`config.mk`:
```
export PLATFORM = ihp-sg13g2
export DESIGN_NAME = otter_csr_int
export DESIGN_NICKNAME = d
export VERILOG_FILES = /design/src/rtl/otter_csr_int.sv
export SDC_FILE = /design/constraint.sdc
export NUM_CORES = 1
export LEC_CHECK = 0
export BUFFER_PORTS_ARGS = -buffer_cell sg13g2_buf_2
export CORE_MARGIN = 25
export CORE_UTILIZATION = 45
export DETAILED_ROUTE_END_ITERATION = 7
export PLACE_DENSITY = 0.69
export SETUP_SLACK_MARGIN = 0.15
export SYNTH_ARGS = -nofsm -noshare
export SYNTH_HDL_FRONTEND = slang
export SYNTH_SLANG_ARGS = --single-unit
export TNS_END_PERCENT = 20
```
`constraint.sdc`:
```
create_clock -name CLK -period 2.1 [get_ports CLK]
set_input_delay 0.525 -clock CLK [delete_from_list [all_inputs] [get_ports CLK]]
set_output_delay 0.525 -clock CLK [all_outputs]
set_load 0.05 [all_outputs]
```
`src/rtl/otter_csr_int.sv`:
```
// Machine-mode CSR file and external-interrupt unit for the OTTER MCU.
// Holds mstatus/mie/mtvec/mepc/mcause and raises INT_PENDING for the control FSM.
module otter_csr_int #(
    parameter int          SYNC_STAGES = 2,
    parameter logic [31:0] MCAUSE_EXT  = 32'h8000000B
) (
    input  logic        CLK,
    input  logic        RST,
    input  logic        INTR,
    input  logic        INT_TAKEN,
    input  logic        MRET_EXEC,
    input  logic        CSR_WE,
    input  logic [11:0] ADDR,
    input  logic [31:0] WD,
    input  logic [31:0] PC,
    output logic [31:0] RD,
    output logic [31:0] MEPC,
    output logic [31:0] MTVEC,
    output logic        MIE_BIT,
    output logic        INT_PENDING
);

    localparam logic [11:0] ADDR_MSTATUS = 12'h300;
    localparam logic [11:0] ADDR_MIE     = 12'h304;
    localparam logic [11:0] ADDR_MTVEC   = 12'h305;
    localparam logic [11:0] ADDR_MEPC    = 12'h341;
    localparam logic [11:0] ADDR_MCAUSE  = 12'h342;

    logic [SYNC_STAGES-1:0] sync_reg;
    logic                   hist_reg;
    logic                   pending_reg, pending_next;
    logic                   mie_reg, mie_next;
    logic                   mpie_reg, mpie_next;
    logic                   meie_reg, meie_next;
    logic [31:2]            mtvec_reg, mtvec_next;
    logic [31:2]            mepc_reg, mepc_next;
    logic [31:0]            mcause_reg, mcause_next;
    logic                   sync_out;
    logic                   rise;

    // Synchronizer chain for the asynchronous interrupt line.
    generate
        for (genvar gi = 0; gi < SYNC_STAGES; gi++) begin : g_sync
            if (gi == 0) begin : g_first
                always_ff @(posedge CLK) begin
                    if (RST) sync_reg[gi] <= 1'b0;
                    else     sync_reg[gi] <= INTR;
                end
            end else begin : g_rest
                always_ff @(posedge CLK) begin
                    if (RST) sync_reg[gi] <= 1'b0;
                    else     sync_reg[gi] <= sync_reg[gi-1];
                end
            end
        end
    endgenerate

    assign sync_out = sync_reg[SYNC_STAGES-1];
    assign rise     = sync_out & ~hist_reg;

    always_comb begin
        pending_next = pending_reg;
        mie_next     = mie_reg;
        mpie_next    = mpie_reg;
        meie_next    = meie_reg;
        mtvec_next   = mtvec_reg;
        mepc_next    = mepc_reg;
        mcause_next  = mcause_reg;

        // Only the CSR write path touches mtvec and mie, so those always commit.
        if (CSR_WE && ADDR == ADDR_MIE)   meie_next  = WD[11];
        if (CSR_WE && ADDR == ADDR_MTVEC) mtvec_next = WD[31:2];

        if (INT_TAKEN) begin
            mepc_next   = PC[31:2];
            mcause_next = MCAUSE_EXT;
            mpie_next   = mie_reg;
            mie_next    = 1'b0;
        end else begin
            if (CSR_WE && ADDR == ADDR_MEPC)   mepc_next   = WD[31:2];
            if (CSR_WE && ADDR == ADDR_MCAUSE) mcause_next = WD;
            if (MRET_EXEC) begin
                mie_next  = mpie_reg;
                mpie_next = 1'b1;
            end else if (CSR_WE && ADDR == ADDR_MSTATUS) begin
                mie_next  = WD[3];
                mpie_next = WD[7];
            end
        end

        // A fresh edge coinciding with trap entry must not be lost.
        if (INT_TAKEN)  pending_next = rise;
        else if (rise)  pending_next = 1'b1;
    end

    always_ff @(posedge CLK) begin
        if (RST) begin
            hist_reg    <= 1'b0;
            pending_reg <= 1'b0;
            mie_reg     <= 1'b0;
            mpie_reg    <= 1'b0;
            meie_reg    <= 1'b0;
            mtvec_reg   <= '0;
            mepc_reg    <= '0;
            mcause_reg  <= '0;
        end else begin
            hist_reg    <= sync_out;
            pending_reg <= pending_next;
            mie_reg     <= mie_next;
            mpie_reg    <= mpie_next;
            meie_reg    <= meie_next;
            mtvec_reg   <= mtvec_next;
            mepc_reg    <= mepc_next;
            mcause_reg  <= mcause_next;
        end
    end

    always_comb begin
        RD = 32'h0;
        case (ADDR)
            ADDR_MSTATUS: RD = {24'h0, mpie_reg, 3'b000, mie_reg, 3'b000};
            ADDR_MIE:     RD = {20'h0, meie_reg, 11'h0};
            ADDR_MTVEC:   RD = {mtvec_reg, 2'b00};
            ADDR_MEPC:    RD = {mepc_reg, 2'b00};
            ADDR_MCAUSE:  RD = mcause_reg;
            default:      RD = 32'h0;
        endcase
    end

    assign MEPC        = {mepc_reg, 2'b00};
    assign MTVEC       = {mtvec_reg, 2'b00};
    assign MIE_BIT     = mie_reg;
    assign INT_PENDING = pending_reg & mie_reg & meie_reg;

endmodule

```
==> results.md, run 1 <==
- Synth Register Bits: 99
- WL per Instance: 30.4 um
- Top cell type's share of synthesized area: 47.2%
- Well Taps: 0
- Most common cell in the synthesized netlist: o21ai_1
- Core Util, Final: 64.7%
- Die area: 40400 um^2
- Failing checks: max-fanout violations
- Synthesized area per cell: 15.1 um^2
- Top FF cell, synth: dfrbpq_1
- CTS tree: done
- Hold crit path type: reg -> reg
- Detail Placement HPWL: 25100 um
- Number of global-route vias before repair: 6209
- Endpoints failing hold: 0
- GPL Wtd Cong: 0.540
- Buffer levels on the longest clock path: 2
- Post-synth top cells: o21ai_1, dfrbpq_1, nand3_1, a21oi_1, buf_1
- Design area: 14300 um^2
- Area Growth Syn to Fin: 39.6%
- Detailed-route DRC error count: 0
- Slew HR: a little under nine tenths
- LEAKAGE: 0.582 uW
- Largest register FFs: 32
- Reg clk slew, reported paths: 30 ps
- Hold slack final: 258 ps
- Placed cell area: 13100 um^2
- GR Util Metal3: 16.2%
- Critical Path Fanout Max: 8
- Worst skew pair latency: around 300 ps
- Max Cap Viol: 0
- Fraction of layout cells with a size suffix above 1: a little under a quarter
- CP Data Required Time: 1570 ps
- Largest net degree at the start of global routing: 17
- Synth Warn #: 1
- Die H: 201 um
- Max-fanout violation count: 1
- Crit start category: primary input
- Initial core utilization: 46.4%
- Root Buffer: buf_8
- Yosys cell types: 31
- PD cells: roughly 330 nW/um^2
- First-pass iteration count of the detailed router: 4
- Count of final setup violators: 0
- CTS sink count: 99
- Synth area leader: dfrbpq_1
- Total Routing Usage GR: 10.1%
- Core Footprint: 22100 um^2
- GR peak layer: Metal2
- R2R Setup Slk: ~1500 ps
- Worst setup path class: in -> out
- Unrepaired setup endpoints after global routing: true
- Boundary Pins: between 150 and 200
- Cts bufs inserted: 17
- Hold Buf Count CTS: 0
- Fill count: 1155
- GR Metal2 Demand/Resource: 25.0%
- First-pass GRT wire length: 45600 um
- Worst setup path start: ADDR[4]
- Initial antenna violation count: 0
- H-tree levels: 4
- Iteration-0 DRC Markers: 453
- Port Buffers: about 170
- Floorplan row count: 39
- Slew at the pin closest to its max-slew limit: 346 ps
- Crit path capture type: output port
- TNS Setup: 0 ps
- Post-layout net count: 1102
- Post-route ant nets: 0
- Vias per cell: ~6
- Post-Syn Area: 10300 um^2
- Main area contributors after synthesis: dfrbpq_1, o21ai_1, nand3_1, a21oi_1, nand4_1
- Outcome: complete, but fails checks
- Crit path DAT: 1520 ps
- Vias post-DR: 6356
- Peak Freq: 490 MHz
- Minimum clock period: 2040 ps
- Die width: a little over 200 um
- Grt total ovfl: 0
- Routed wire length: approximately 31000 um
- Setup Skew: around 2.1 ps
- Mapped Cells: 680
- Metal4 Use GR: less than 1%
- R2R Path Start: mcause_reg[3]$_SDFFE_PP0P_
- Seq/Total Area, Yosys: 47.2%
- Count of pins over their slew limit: 0
- ANT cells: 0
- Final worst-path cycle share: 97.3%
- VDD IR-drop max: roughly 14 mV
- Worst hold start: sync_reg[0]$_SDFF_PP0_
==> power by group <==
part,internal (uW),switching [uW]
registers,2600,21.8
logic,125,223
clock network,1160,589
total,3890,833
==> kinds of logic (layout without fill, tap and decap cells) <==
| logic type | count (synthesis) | count (layout) | synth area share [%] |
|---|---|---|---|
| compound gates | 227 | 227 | 21.6 |
| buf+inv | 109 | 359 | 8.50 |
| flops | 99 | 99 | 47.2 |
| mux | 1 | 1 | 0.177 |
| other cells | 2 | 103 | 0.141 |
| simple gates | 242 | 242 | 22.4 |
==> final cells by class <==
type	count	area [um^2]	share of cell area, %
inverters	22	120	0.835
repair buffers	307	3260	22.7
multi-input cells	470	4550	31.7
clock buffers	17	749	5.23
tie cells	103	748	5.21
clock inverters	13	70.8	0.493
flip-flops and latches	99	4850	33.8
==> critical path, cell delays in order <==
cell and delay, ps:
buf_16 60, nor3_2 150, and3_2 210, buf_8 100
buf_16 80, nand4_1 140, o21ai_1 80, buf_2 170
==> path summary, 6_finish.rpt <==
check	endpoint	cells after the start
setup reg to reg	mcause_reg[3]$_SDFFE_PP0P_	3
setup / recovery	RD[6]	8
hold / removal	sync_out$_SDFF_PP0_	1
hold reg to reg	sync_out$_SDFF_PP0_	1
==> per-stage QoR <==
step | power [uW] | setup slack (ps) | cells
2_1_floorplan | 2830 | 39.4 | 781
3_3_place_gp | 2960 | 25.2 | 991
3_5_place_dp | 2970 | -10.3 | 992
4_1_cts | 4720 | 33.3 | 1023
5_1_grt | 4840 | 9.39 | 1031
6_report | 4720 | 57.6 | 1031
==> placed cells by master (no fill, tap or decap), types with 3 or more instances in the layout <==
| master | instances |
|---|---|
| and3_1 | 5 |
| nor2b_1 | 4 |
| nand2_1 | 14 |
| nor2_1 | 20 |
| tielo | 4 |
| buf_1 | 89 |
| or3_1 | 3 |
| buf_8 | 24 |
| inv_1 | 35 |
| dfrbpq_1 | 99 |
| a22oi_1 | 30 |
| nor3_2 | 3 |
| and2_1 | 17 |
| nand4_1 | 43 |
| a221oi_1 | 19 |
| nand2b_1 | 36 |
| tiehi | 99 |
| buf_4 | 22 |
| buf_16 | 21 |
| o21ai_1 | 110 |
| a21oi_1 | 68 |
| nand3_1 | 78 |
| buf_2 | 168 |
| or2_1 | 5 |
==> metal layers <==
layer   routed length, um  share of wire [%]  up-vias
Metal4               1370                4.4        0
Metal3              14300                 46      260
Metal1                  -                  -     3118
Metal5                  0                  0        -
Metal2              15700                 50     2978
==> timing repair <==
item | CTS | global route
pin swaps | 8 | 19
gates resized for setup | 16 | 23
endpoints found under the setup margin | 32 | 32
endpoints found under the hold margin | 0 | 0
setup buffers | 1 | 8
Power figures use the tool's default switching activity.
==> inputs of run 2 (changes only) <==
Settings changed: CORE_ASPECT_RATIO set to 1.25.
Clock period 2.1 ns to 2 ns, I/O delays scaled along.
==> run 2 against run 1 <==
Effect of this change:
- clock power is 5% higher
- routed wire length is 0.91% higher
- worst setup slack worse by 46 ps
- combinational power is 6.9% higher
- via count is 0.83% higher
- the run still ends with max-fanout violations unresolved
- critical endpoint is now RD[10]
- utilization is 0.19 points higher
- sequential power is 5% higher
- final area is 1.2% higher
==> results.md, run 2 (synthesized netlist as in run 1, its figures left out) <==
- CTS sink count: 99 (unchanged)
- Vias post-DR: 6409 (+0.83%)
- Setup Skew: 2.64 ps (+0.566 ps)
- CP Data Required Time: 1500 ps (-70 ps)
- Worst Hold End: sync_out$_SDFF_PP0_
- WHS Path Cells: 1 (unchanged)
- Die width: 185 um (-7.9%)
- Iteration-0 DRC Markers: 536 (+18%)
- First-pass iteration count of the detailed router: 5 (+1)
- Crit start category: primary input
- Slew HR: 85.9% (-0.27 points)
- First-pass GRT wire length: 47600 um (+4.4%)
- Total Routing Usage GR: 10.5% (+0.36 points)
- Fill count: 1156 (+0.087%)
- Floorplan row count: 44 (+13%)
- Hold slack final: 259 ps (+0.300 ps)
- Port Buffers: 173 (unchanged)
- Most frequent cells in the layout: buf_2, o21ai_1, dfrbpq_1, tiehi, buf_1
- Die area: 40500 um^2 (+0.23%)
- Fraction of layout cells with a size suffix above 1: 23.9% (+0.051 points)
- Well Taps: 0 (unchanged)
- Initial core utilization: 46.0% (-0.43 points)
- PD cells: 342 nW/um^2 (+3.9%)
- FF-to-FF path depth: 3 (unchanged)
- Unrepaired setup endpoints after global routing: true
- Detailed-route DRC error count: 0 (unchanged)
- H-tree levels: 4 (unchanged)
- Largest net degree at the start of global routing: 17 (unchanged)
- Count of final setup violators: 0 (unchanged)
- Core Footprint: 22400 um^2 (+0.93%)
- Boundary Pins: 180 (unchanged)
- LEAKAGE: 0.595 uW (+2.2%)
- Cts bufs inserted: 17 (unchanged)
- Number of global-route vias before repair: 6385 (+2.8%)
- Crit path DAT: 1490 ps (-30 ps)
- Max-fanout violation count: 1 (unchanged)
- Max Cap Viol: 0 (unchanged)
- Vias per cell: 6.20 (+0.64%)
- Detail Placement HPWL: 25400 um (+1.4%)
- Commonest non-fill, non-tap cell in the layout: buf_2
- Grt total ovfl: 0 (unchanged)
- GPL Wtd Cong: 0.586 (+8.6%)
- Failing checks: max-fanout violations
- Worst skew pair latency: 300 ps (about the same)
- Reg clk slew, reported paths: 30 ps (about the same)
- Placed Instances: 994 (+0.20%)
- Critical Path Fanout Max: 8 (unchanged)
- Minimum clock period: 1990 ps
- Area Growth Syn to Fin: 41.3%
- Root Buffer: buf_8
- ANT cells: 0 (unchanged)
- CTS tree: done
- Final worst-path cycle share: 99.4%
- Final Non-Filler Cells: 1033 (+0.19%)
- Crit path capture type: output port
- Total chip power: 4960 uW (+5.1%)
- Slew at the pin closest to its max-slew limit: 353 ps (+6.83 ps)
- Post-layout net count: 1104 (+0.18%)
- Routed wire length: 31600 um (+0.91%)
- Initial antenna violation count: 0 (unchanged)
- R2R Path Start: mepc_reg[6]$_SDFFE_PP0P_
- WL per Instance: 30.6 um (+0.71%)
- Peak Freq: roughly 500 MHz
- Worst hold start: sync_reg[0]$_SDFF_PP0_
- R2R Setup Slk: 1370 ps (-170 ps)
- Count of pins over their slew limit: 0 (unchanged)
- RR Endpoint: mepc_reg[6]$_SDFFE_PP0P_
- Buffer levels on the longest clock path: 2 (unchanged)
- Outcome: complete, but fails checks
- Largest register FFs: 32 (unchanged)
- Worst setup path class: in -> out
- Worst setup path start: ADDR[4]
- VDD IR-drop max: 6.57 mV (-54%)
- Endpoints failing hold: 0 (unchanged)
- Die H: 219 um (+8.9%)
- Post-route ant nets: 0 (unchanged)
- Hold crit path type: reg -> reg
==> run 2: cell types whose count changed in the layout (fill, tap and decap cells not counted) <==
cell	delta
buf_2	-14
buf_8	-5
buf_16	+4
buf_1	+1
buf_4	+16
==> run 2: cell type report <==
class	count	area [um^2]	share of cell area (%)
multi-input cells	470	4550	31.3
flip-flops and latches	99	4850	33.4
tie cells	103	748	5.15
inverters	22	120	0.825
repair buffers	309	3430	23.7
clock inverters	13	70.8	0.487
clock buffers	17	749	5.16
==> run 2: worst max path at each step <==
stage,to,depth (start not counted),slack [ps]
2_1_floorplan,RD[16],9,-10
3_3_place_gp,RD[31],7,-9
3_5_place_dp,RD[31],7,-50
4_1_cts,RD[15],8,30
5_1_grt,RD[29],8,-60
6_report,RD[10],8,10
==> run 2: worst max-delay path, stage by stage <==
cell,delay (ps)
buf_16,60
nor4_2,190
and2_2,180
buf_8,110
buf_16,80
a22oi_1,80
o21ai_1,130
buf_4,170
==> run 2: where the power goes <==
part | switching [uW] | internal, uW | total [uW]
registers | 24.0 | 2730 | 2760
logic | 236 | 136 | 372
clock network | 617 | 1220 | 1830
==> run 2: timing repair <==
item / in CTS / in global routing
hold buffers: 0 / 0
cloned: 0 / 0
resized for setup: 27 / 29
setup buffers: 6 / 3
pin swaps: 16 / 24
setup endpoints to repair: 32 / 32
==> run 2: stage by stage <==
| step | setup WS (ps) | setup TNS (ps) | instance area (um^2) | utilization, % |
|---|---|---|---|---|
| 2_1_floorplan | -10.6 | -10.6 | 11100 | - |
| 4_1_cts | 34.2 | 0 | 14300 | 63.9 |
| 3_3_place_gp | -9.30 | -38.8 | 13200 | 58.9 |
| 5_1_grt | -55.8 | -463 | 14500 | 64.9 |
| 6_report | 11.3 | 0 | 14500 | 64.9 |
| 3_5_place_dp | -50.6 | -342 | 13200 | 58.9 |
==> run 2: layer usage <==
layer   track usage (%)  share of wire, %  wire [um]
Metal5                0              0.21         66
Metal2             27.0                51      16100
Metal3             15.7                43      13500
Metal4            0.428               6.2       1950
==> inputs of run 3 (changes only) <==
Settings changed: RECOVER_POWER set to 25.
==> run 3 against run 2 <==
Effect of this change:
- global-route usage stayed put
- non-clock buffer count stayed put
- routed wire length is 0.19% higher
- worst setup slack better by 4.2 ps
- hold slack hardly changed
- final cell count stayed put
- the flow still finishes with violations (max-fanout violations)
==> results.md, run 3 (synthesized netlist as in run 1, its figures left out) <==
- Failing checks: max-fanout violations
- Detailed-route DRC error count: 0 (unchanged)
- Floorplan row count: 44 (unchanged)
- Final worst slack: 15.5 ps (+4.24 ps)
- TNS Setup: 0 ps (unchanged)
- Reg clk slew, reported paths: 30 ps (about the same)
- Largest register FFs: 32 (unchanged)
- H-tree levels: 4 (unchanged)
- Slew HR: 85.8% (-0.097 points)
- Hold crit path type: reg -> reg
- Fraction of layout cells with a size suffix above 1: 20.3% (-3.6 points)
- Routed wire length: 31700 um (+0.19%)
- Minimum clock period: 1980 ps (-4.24 ps)
- Placed Instances: 994 (unchanged)
- Buffer levels on the longest clock path: 2 (unchanged)
- ANT cells: 0 (unchanged)
- Total Routing Usage GR: 10.5% (unchanged)
- Final Non-Filler Cells: 1033 (unchanged)
- Slew at the pin closest to its max-slew limit: 356 ps (+2.43 ps)
- Initial core utilization: 46.0% (unchanged)
- Core Util, Final: 64.6% (-0.30 points)
- LEAKAGE: 0.594 uW (-0.20%)
- Cts bufs inserted: 17 (unchanged)
- Die width: 185 um (unchanged)
- Setup Skew: 1.89 ps (-0.751 ps)
- Count of pins over their slew limit: 0 (unchanged)
- Die H: 219 um (unchanged)
- Crit path DAT: 1480 ps (about the same)
- Endpoints failing hold: 0 (unchanged)
- Number of global-route vias before repair: 6385 (unchanged)
- Max Cap Viol: 0 (unchanged)
- Iteration-0 DRC Markers: 593 (+11%)
- Core Footprint: 22400 um^2 (unchanged)
- R2R Path Start: mepc_reg[6]$_SDFFE_PP0P_
- Crit start category: primary input
- Vias per cell: 6.21 (+0.17%)
- Boundary Pins: 180 (unchanged)
- Fill count: 1180 (+2.1%)
- WHS Path Cells: 1 (unchanged)
- Worst skew pair latency: 300 ps (about the same)
- Worst setup path class: in -> out
- CTS sink count: 99 (unchanged)
- Commonest non-fill, non-tap cell in the layout: buf_1
- Most frequent cells in the layout: buf_1, buf_2, o21ai_1
- Outcome: complete, but fails checks
- Max-fanout violation count: 1 (unchanged)
- GPL Wtd Cong: 0.586 (unchanged)
- VDD IR-drop max: 6.55 mV (-0.20%)
- Peak Freq: 504 MHz (+0.21%)
- Hold slack final: 259 ps (-0.00500 ps)
- CTS tree: done
- PD cells: 343 nW/um^2 (+0.40%)
- FF-to-FF path depth: 3 (unchanged)
- WL per Instance: 30.7 um (+0.19%)
- Final worst-path cycle share: 99.2% (-0.21 points)
- Die area: 40500 um^2 (unchanged)
- Well Taps: 0 (unchanged)
- Post-route ant nets: 0 (unchanged)
- Unrepaired setup endpoints after global routing: true
- First-pass iteration count of the detailed router: 4 (-1)
- Vias post-DR: 6420 (+0.17%)
- Detail Placement HPWL: 25400 um (unchanged)
- Worst hold start: sync_reg[0]$_SDFF_PP0_
- Area Growth Syn to Fin: 40.7%
- Worst setup path start: ADDR[4]
- Post-layout net count: 1104 (unchanged)
- Initial antenna violation count: 0 (unchanged)
- Grt total ovfl: 0 (unchanged)
- Crit path capture type: output port
- Critical Path Fanout Max: 8 (unchanged)
- Largest net degree at the start of global routing: 17 (unchanged)
- Pre-CTS setup slack: -50.6 ps (unchanged)
- First-pass GRT wire length: 47600 um (unchanged)
- Port Buffers: 173 (unchanged)
- CP Data Required Time: 1500 ps (about the same)
- Count of final setup violators: 0 (unchanged)
- Root Buffer: buf_8
-- run 3: worst max-delay path, stage by stage --
cell,delay (ps)
buf_16,60
nor4_2,180
and2_2,170
buf_8,100
buf_16,80
a22oi_1,80
o21ai_1,140
buf_4,170
-- run 3: per-layer routing --
layer | up-vias | wire [um] | global-route usage [%]
Metal5 | - | 59 | 0
Metal3 | 299 | 13600 | 15.7
Metal2 | 2974 | 16300 | 27.0
Metal4 | 5 | 1830 | 0.428
Metal1 | 3142 | - | -
-- run 3: final cells by class --
class	instances	area, um^2	area share, %
tie cells	103	748	5.17
inverters	22	120	0.829
clock buffers	17	749	5.19
multi-input cells	470	4550	31.5
repair buffers	309	3370	23.3
flip-flops and latches	99	4850	33.6
clock inverters	13	70.8	0.490
-- run 3: power by group --
part	internal (uW)	switching, uW	total (uW)
sequential	2730	24.0	2760
combinational	131	236	368
clock	1220	618	1830
total	4080	878	4960
-- run 3: per-stage QoR --
stage | total power, uW | cell area [um^2]
floorplan | 2970 | 11100
global placement | 3120 | 13200
detailed placement | 3130 | 13200
CTS | 4980 | 14300
global route | 5090 | 14400
finish | 4960 | 14400
-- run 3: what timing repair did --
action	in CTS	in global routing
setup buffers	6	3
endpoints found under the setup margin	32	32
gates resized for setup	27	29
pin swaps	16	24
hold buffers	0	0
-- run 3: worst paths after layout --
| path | endpoint | slack, ps |
|---|---|---|
| worst min register to register | sync_out$_SDFF_PP0_ | 260 |
| worst min-delay path | sync_out$_SDFF_PP0_ | 260 |
| worst max-delay path | RD[21] | 20 |
| worst max register to register | mepc_reg[6]$_SDFFE_PP0P_ | 1390 |
